<file path="config.mk">
export PLATFORM = asap7
export DESIGN_NAME = yuv_line_addr_gen
export DESIGN_NICKNAME = d
export VERILOG_FILES = /design/src/rtl/yuv_line_addr_gen.sv
export SDC_FILE = /design/constraint.sdc
export NUM_CORES = 1
export LEC_CHECK = 0
export ABC_AREA = 1
export CAP_MARGIN = 20
export CORE_MARGIN = 1.5
export CORE_UTILIZATION = 55
export CORNER = BC
export CTS_CLUSTER_DIAMETER = 10
export DETAILED_ROUTE_END_ITERATION = 16
export DONT_BUFFER_PORTS = 1
export HOLD_SLACK_MARGIN = 2.0
export PLACE_DENSITY = 0.76
export RECOVER_POWER = 50
export SLEW_MARGIN = 25
export SYNTH_ARGS = -nofsm -noshare
export SYNTH_HDL_FRONTEND = slang
export SYNTH_SLANG_ARGS = --single-unit
export TNS_END_PERCENT = 10
</file>
<file path="constraint.sdc">
# times in ps, capacitances in fF
create_clock -name clk -period 140 [get_ports clk]
set_input_delay 7 -clock clk [delete_from_list [all_inputs] [get_ports clk]]
set_output_delay 7 -clock clk [all_outputs]
set_load 2 [all_outputs]
</file>
<file path="src/rtl/yuv_line_addr_gen.sv">
// yuv_line_addr_gen
// Write-address generator and flow controller for the YUV line-buffer BRAMs.
// Accepts a pixel stream (data_valid gated by w_ready), produces the BRAM
// write address/strobe, wraps at DEPTH, inserts a reload gap between lines
// and tracks the line index within a frame.
// Optional feature: define YUV_ADDR_PINGPONG_EN to make w_bank toggle on
// every completed line (double buffering); otherwise w_bank is tied to 0.
`timescale 1ns/1ps

module yuv_line_addr_gen #(
  parameter int DEPTH       = 96,
  parameter int AW          = 7,
  parameter int LINES       = 4,
  parameter int LW          = 2,
  parameter int START_DELAY = 2,
  parameter int RELOAD_GAP  = 4
) (
  input  logic          clk,
  input  logic          rst,
  input  logic          flush,
  input  logic          data_valid,
  output logic          w_ready,
  output logic          w_en,
  output logic [AW-1:0] w_addr,
  output logic [LW-1:0] line_idx,
  output logic          line_done,
  output logic          frame_done,
  output logic          w_bank
);

  // The delay counter is shared by START and GAP, so it is sized for the
  // larger of the two; it only ever counts up to (delay - 1).
  localparam int CMAX = (START_DELAY > RELOAD_GAP) ? START_DELAY : RELOAD_GAP;
  localparam int CW   = (CMAX < 2) ? 1 : $clog2(CMAX);

  localparam logic [CW-1:0] SD_LAST    = (START_DELAY > 0) ? CW'(START_DELAY - 1) : '0;
  localparam logic [CW-1:0] GAP_LAST   = (RELOAD_GAP > 0)  ? CW'(RELOAD_GAP - 1)  : '0;
  localparam logic [AW-1:0] ADDR_LAST  = AW'(DEPTH - 1);
  localparam logic [LW-1:0] LINE_LAST  = LW'(LINES - 1);
  localparam bit            START_SKIP = (START_DELAY == 0);
  localparam bit            GAP_SKIP   = (RELOAD_GAP == 0);

  typedef enum logic [1:0] {
    ST_START = 2'd0,
    ST_LOAD  = 2'd1,
    ST_GAP   = 2'd2
  } state_t;

  state_t        state;
  logic [CW-1:0] cnt;
  logic          line_end;

  // Write strobe is purely combinational so the beat lands in the same cycle.
  assign w_en = data_valid & w_ready;

  // Last beat of the current line is being accepted this cycle.
  assign line_end = w_en && (state == ST_LOAD) && (w_addr == ADDR_LAST);

  // Control FSM: start delay, address/line counting, and the reload gap.
  always_ff @(posedge clk) begin
    if (rst || flush) begin
      state      <= ST_START;
      cnt        <= '0;
      w_ready    <= 1'b0;
      w_addr     <= '0;
      line_idx   <= '0;
      line_done  <= 1'b0;
      frame_done <= 1'b0;
    end else begin
      line_done  <= 1'b0;
      frame_done <= 1'b0;
      case (state)
        ST_START: begin
          if (START_SKIP || (cnt == SD_LAST)) begin
            cnt     <= '0;
            w_ready <= 1'b1;
            state   <= ST_LOAD;
          end else begin
            cnt <= cnt + 1'b1;
          end
        end

        ST_LOAD: begin
          if (w_en) begin
            if (w_addr == ADDR_LAST) begin
              w_addr    <= '0;
              line_done <= 1'b1;
              // Explicit wrap so LINES need not be a power of two.
              if (line_idx == LINE_LAST) begin
                line_idx   <= '0;
                frame_done <= 1'b1;
              end else begin
                line_idx <= line_idx + 1'b1;
              end
              // With no gap, stay in LOAD so lines run back to back.
              if (!GAP_SKIP) begin
                w_ready <= 1'b0;
                cnt     <= '0;
                state   <= ST_GAP;
              end
            end else begin
              w_addr <= w_addr + 1'b1;
            end
          end
        end

        ST_GAP: begin
          if (GAP_SKIP || (cnt == GAP_LAST)) begin
            cnt     <= '0;
            w_ready <= 1'b1;
            state   <= ST_LOAD;
          end else begin
            cnt <= cnt + 1'b1;
          end
        end

        default: begin
          state   <= ST_START;
          cnt     <= '0;
          w_ready <= 1'b0;
        end
      endcase
    end
  end

`ifdef YUV_ADDR_PINGPONG_EN
  // Bank select flips at each line boundary so consecutive lines alternate halves.
  always_ff @(posedge clk) begin
    if (rst || flush) begin
      w_bank <= 1'b0;
    end else if (line_end) begin
      w_bank <= ~w_bank;
    end
  end
`else
  // Single-bank build: no bank register.
  assign w_bank = 1'b0;

  // line_end only drives the bank toggle; keep it referenced in this build.
  logic unused_line_end;
  assign unused_line_end = line_end;
`endif

endmodule

</file>
==> impl_metrics.yaml, run 1 <==
cells_and_area:
  drive_gt1_frac: 0.405
  fin_util: 0.730
  final_common_cell: "INVx1"
  fin_nets: 131
  area_growth_pct: 25.4
  final_cell_mix: "19 x INVx1, 17 x BUFx3, 15 x DFFHQNx1, 12 x NAND2x1, 10 x AOI21x1"
  diodes: 0
  stdcell_count: 160
synthesis:
  yosysWarnings: 1
  avgSynthCellArea_sq_um: 0.127
  syn_inst: 101
  syn-num-nets: 105
  yosys_register_bits: 15
  synth-seq-area-share: 0.341
  yosysUniqueCellTypes: 23
  synth_area_sq_um: 12.8
timing:
  rsz0062_at_grt: "yes"
  slew_headroom: 0.869
  period_minus_slack_ps: 138
  setup_violations: 0
  finalHoldViolations: 0
  finClkSkew_ps: 3.53
  fmax_ghz: 7.22
  post-route-period-util: 0.989
  final_max_slew_viol_count: 0
  postLayoutSetupSlackWorst_ps: 1.52
  tightest_slew_ps: 41.8
worst_hold_path:
  hold_class: "input pin to flip-flop"
  min_delay_path_depth: 5
global_route:
  grt-ovfl-total: 0
  grt_max_degree: 9
  grt_use_total: 0.0452
  grt_pass1_wl_um: 351
  first_global_vias: 828
placed_design:
  hpwl_um: 167
  dp.cells: 149
  port_buffers: 0
  gp_congestion: 0.491
  dp_slack_ps: -2.28
floorplanning:
  die_width_um: 7.83
  design.core.area_sq_um: 22.1
  dieHeight_um: 7.83
  pin_count: 18
  rows: 17
  dieArea_sq_um: 61.3
  start_util: 0.582
run_status:
  outcome: "complete, no violations"
clock_tree:
  cts_buffer_depth: 2
  path_clk_slew_ps: 22
  cts.sinks: 15
  clock_latency_ps: 33
  ctsRootBufferMaster: "BUFx2"
  cts_made_buffers: 3
  htree_num_levels: 1
  cts_tree: "built"
detailed_routing:
  wl_per_cell_um: 1.33
  drt_wl_total_um: 212
  avgViaCountPerCell: 5.43
  firstDrtPassIters: 2
  vias: 868
  drc: 0
  drt-initial-drc-count: 11
  ant_nets: 0
setup_path:
  reg2reg_depth: 6
  crit_path_start_kind: "flip-flop"
  required_ps: 163
  crit_fanout: 3
  crit_arrival_ps: 161
  endpoint_kind: "flip-flop"
  crit_type: "flip-flop to flip-flop"
power_and_ir_drop:
  p_int_uw: 212
  fin_total_pwr_uw: 285
  p_per_area_nw_per_um2: 17700
  swShare: 0.255
  p_seq_frac: 0.580
  power.leakage_uw: 0.0105
  clkPwrFrac: 0.327
  p_sw_uw: 72.5
  comb_power_share: 0.093
  ir_drop_mv: 6.98
run:
  cap_violations: 0
==> cells in the mapped netlist (all sizes together) <==
master / instances / area (sq um)
AOI21: 10 / 1.17
NAND3: 4 / 0.642
NOR2: 10 / 1.17
OA211: 1 / 0.117
DFFHQN: 15 / 4.37
NOR3: 2 / 0.321
OR3: 1 / 0.0875
NAND2: 16 / 1.63
AO21: 1 / 0.0875
XOR2: 3 / 0.481
TIELO: 1 / 0.0437
BUF: 1 / 0.0729
AOI211: 1 / 0.175
AND2: 3 / 0.262
OAI21: 4 / 0.467
INV: 21 / 1.05
AND3: 2 / 0.190
OA21: 5 / 0.510
==> registers in the layout, indices dropped and copies added (netlist names) <==
register,cells
w_addr,7
line_done,1
cnt,2
frame_done,1
state,2
line_idx,2
==> path summary, 6_finish.rpt <==
kind | start | to | slack (ps)
max | w_addr[4] | cnt[1] | 2
min | flush | w_addr[1] | 8
max reg2reg | w_addr[4] | cnt[1] | 2
min reg2reg | w_addr[1] | w_addr[1] | 54
==> worst max-delay path: stages, from the launching register on <==
cell and delay [ps]:
DFFHQNx1 47, NOR2x1 17, NAND2x1 21, INVx1 11, AOI21x1 14, NAND2x1 10
AOI21x1 9
==> layout make-up <==
class                   instances  area [sq um]
well taps                      34         0.991
flip-flops and latches         15          4.37
repair buffers                 22          1.92
multi-input cells              63          7.44
inverters                      21          1.05
fillers                       108          5.95
tie cells                       1        0.0437
clock buffers                   4         0.292
==> repair_timing <==
action | CTS | global route
hold buffers | 4 | 0
setup buffers | 0 | 3
pin swaps | 1 | 4
setup endpoints to repair | 1 | 9
resized for setup | 0 | 1
cloned | 0 | 0
hold endpoints to repair | 9 | 0
==> logic make-up after synthesis <==
| family | share of synthesized area |
|---|---|
| AO/OA/AOI/OAI | 0.196 |
| XOR/XNOR | 0.0375 |
| buffers and inverters | 0.0874 |
| flip-flops | 0.341 |
| other | 0.00341 |
| AND/OR/NAND/NOR | 0.335 |
==> through the flow <==
step	hold WS, ps	area, sq um	TNS (ps)
floorplan	15.9	12.8	-24.6
global placement	18.9	15.1	0
detailed placement	19.1	15.1	-4.06
CTS	7.96	15.7	0
global route	9.27	16.1	-18.1
finish	7.68	16.1	0
==> power groups by stage <==
stage	Sequential (uW)	Combinational (uW)	Clock, uW
floorplan	171	19.5	0
global placement	171	22.2	0
detailed placement	171	22.2	0
CTS	165	25.8	93.3
global route	165	27.6	99.3
finish	165	26.4	93.2
==> routing by layer <==
| layer | track usage | wire length [um] | vias up |
|---|---|---|---|
| M4 | 0.0234 | 21 | 10 |
| M7 | 0 | 0 | - |
| M3 | 0.0921 | 103 | 36 |
| M2 | 0.0934 | 84 | 461 |
| M6 | 0 | 0 | 0 |
| M5 | 0.0105 | 3 | 0 |
| M1 | - | - | 361 |
Power figures use the tool's default switching activity.
==> run 2, diff against run 1 <==
--- a/config.mk
+++ b/config.mk
@@ -14,7 +14,7 @@
 export DETAILED_ROUTE_END_ITERATION = 16
 export DONT_BUFFER_PORTS = 1
 export HOLD_SLACK_MARGIN = 2.0
-export PLACE_DENSITY = 0.76
+export PLACE_DENSITY = 0.73
 export RECOVER_POWER = 50
 export SLEW_MARGIN = 25
 export SYNTH_ARGS = -nofsm -noshare
==> constraint.sdc (replaced) <==
# times in ps, capacitances in fF
create_clock -name clk -period 130 [get_ports clk]
set_input_delay 26 -clock clk [delete_from_list [all_inputs] [get_ports clk]]
set_output_delay 26 -clock clk [all_outputs]
set_load 2 [all_outputs]
==> run 2 against run 1 <==
  * The flow now finishes with violations (negative setup slack)
  * Clock power is 5.4% higher
  * Critical path depth is 4 lower
  * Sequential share of layout area is 3.1 points lower
  * Wire length is 10% higher
  * Setup slack worse by 10 ps
  * Register-to-register slack worse by 9 ps
  * Largest cell class unchanged
  * Highest routed layer unchanged
==> impl_metrics.yaml, run 2 (synthesis gave the netlist of run 1 again) <==
floorplanning:
  die_width_um: 7.83
  dieHeight_um: 7.83
  start_util: 0.582
  rows: 17
  design.core.area_sq_um: 22.1
  pin_count: 18
  dieArea_sq_um: 61.3
timing:
  slew_headroom: 0.868
  setup_violations: 20
  final_max_slew_viol_count: 0
  finalHoldViolations: 0
  fmax_ghz: 7.21
  rsz0062_at_grt: "yes"
  finClkSkew_ps: 2.22
  tightest_slew_ps: 42.4
  final.setup.tns_ps: -117
  post-route-period-util: 1.07
  postLayoutSetupSlackWorst_ps: -8.71
  period_minus_slack_ps: 139
clock_tree:
  path_clk_slew_ps: 20
  htree_num_levels: 1
  cts.sinks: 15
  ctsRootBufferMaster: "BUFx2"
  cts_tree: "built"
  cts_buffer_depth: 2
  cts_made_buffers: 3
  clock_latency_ps: 32
setup_path:
  reg2reg_depth: 7
  crit_type: "flip-flop to output port"
  crit_arrival_ps: 113
  required_ps: 104
  endpoint_kind: "output port"
  r2r_start: "w_addr[0]"
  r2r_end: "line_idx[1]"
  r2r_setup_slack_ps: -7
  crit_fanout: 3
  crit_path_start_kind: "flip-flop"
worst_hold_path:
  hold_class: "input pin to flip-flop"
  min_to: "w_addr[5]"
  min_delay_path_depth: 3
  hold_start: "rst"
detailed_routing:
  drt-initial-drc-count: 5
  firstDrtPassIters: 3
  wl_per_cell_um: 1.33
  drc: 0
  ant_nets: 0
  drt_wl_total_um: 234
  vias: 954
  avgViaCountPerCell: 5.42
run:
  cap_violations: 0
cells_and_area:
  drive_gt1_frac: 0.535
  final_cell_mix: "28 x BUFx3, 15 x DFFHQNx1, 12 x NAND2x1, 10 x INVx1, 10 x AOI21x1"
  top_register: "w_addr"
  largest_reg_flops: 7
  area_growth_pct: 41.7
  fin_nets: 147
  fin_util: 0.825
  final_common_cell: "BUFx3"
  diodes: 0
  stdcell_count: 176
power_and_ir_drop:
  ir_drop_mv: 6.98
  p_per_area_nw_per_um2: 17000
  power.leakage_uw: 0.0140
run_status:
  failed_checks: "negative setup slack"
  outcome: "finished with violations"
global_route:
  grt_pass1_wl_um: 396
  first_global_vias: 960
  grt_max_degree: 9
  grt_use_total: 0.0514
  grt-ovfl-total: 0
placed_design:
  hpwl_um: 182
  port_buffers: 0
  gp_congestion: 0.509
  dp.cells: 157
-- run 2: cell count changes in the layout (fill, tap and decap cells not counted), sizes merged --
cell  change
BUF      +16
-- run 2: worst max-delay path by stage --
stage	startpoint	depth (start not counted)	slack [ps]	endpoint
floorplan	state[1]	6	-17	w_addr[0]
global placement	state[1]	6	-9	w_addr[0]
detailed placement	state[1]	6	-11	w_addr[0]
CTS	state[0]	3	-8	w_en
global route	w_addr[0]	7	-13	cnt[1]
finish	w_addr[3]	2	-9	w_addr[3]
-- run 2: through the flow --
step	setup WS (ps)	hold WS, ps	area [sq um]	power (uW)
final	-8.71	2.62	18.2	310
after global routing	-12.7	2.94	18.2	317
after CTS	-7.88	2.79	18.1	311
after detailed placement	-11.2	38.1	15.8	212
after global placement	-9.49	37.9	15.8	212
after floorplan	-17.0	34.9	12.8	205
-- run 2: worst max-delay path: stages (launching register included) --
cell and delay [ps]:
DFFHQNx1 49, INVx1 14, BUFx3 17
-- run 2: cell type report --
type / count / area, sq um
clock buffer: 4 / 0.292
fill: 93 / 3.86
inverter: 21 / 1.31
multi-input combinational: 63 / 7.42
sequential: 15 / 4.37
tap: 34 / 0.991
tie: 1 / 0.0437
timing repair buffer: 38 / 3.76
-- run 2: layer usage --
metal / vias up / track usage / wire length, um
M7: - / 0 / 0
M6: 0 / 0 / 0
M5: 0 / 0.0161 / 6
M4: 13 / 0.0248 / 21
M3: 46 / 0.113 / 120
M2: 502 / 0.0945 / 86
M1: 393 / - / -
-- run 2: where the power goes --
group / internal (uW) / switching [uW] / total, uW
clock network: 41.1 / 57.1 / 98.2
registers: 175 / 2.04 / 177
logic: 17.8 / 17.2 / 35.0
total: 234 / 76.3 / 310
-- run 2: repair_timing --
action | CTS | global route
endpoints found under the setup margin | 20 | 23
hold endpoints to repair | 1 | 0
resized for setup | 22 | 4
setup buffers | 12 | 1
hold buffers | 2 | 0
pin swaps | 12 | 2
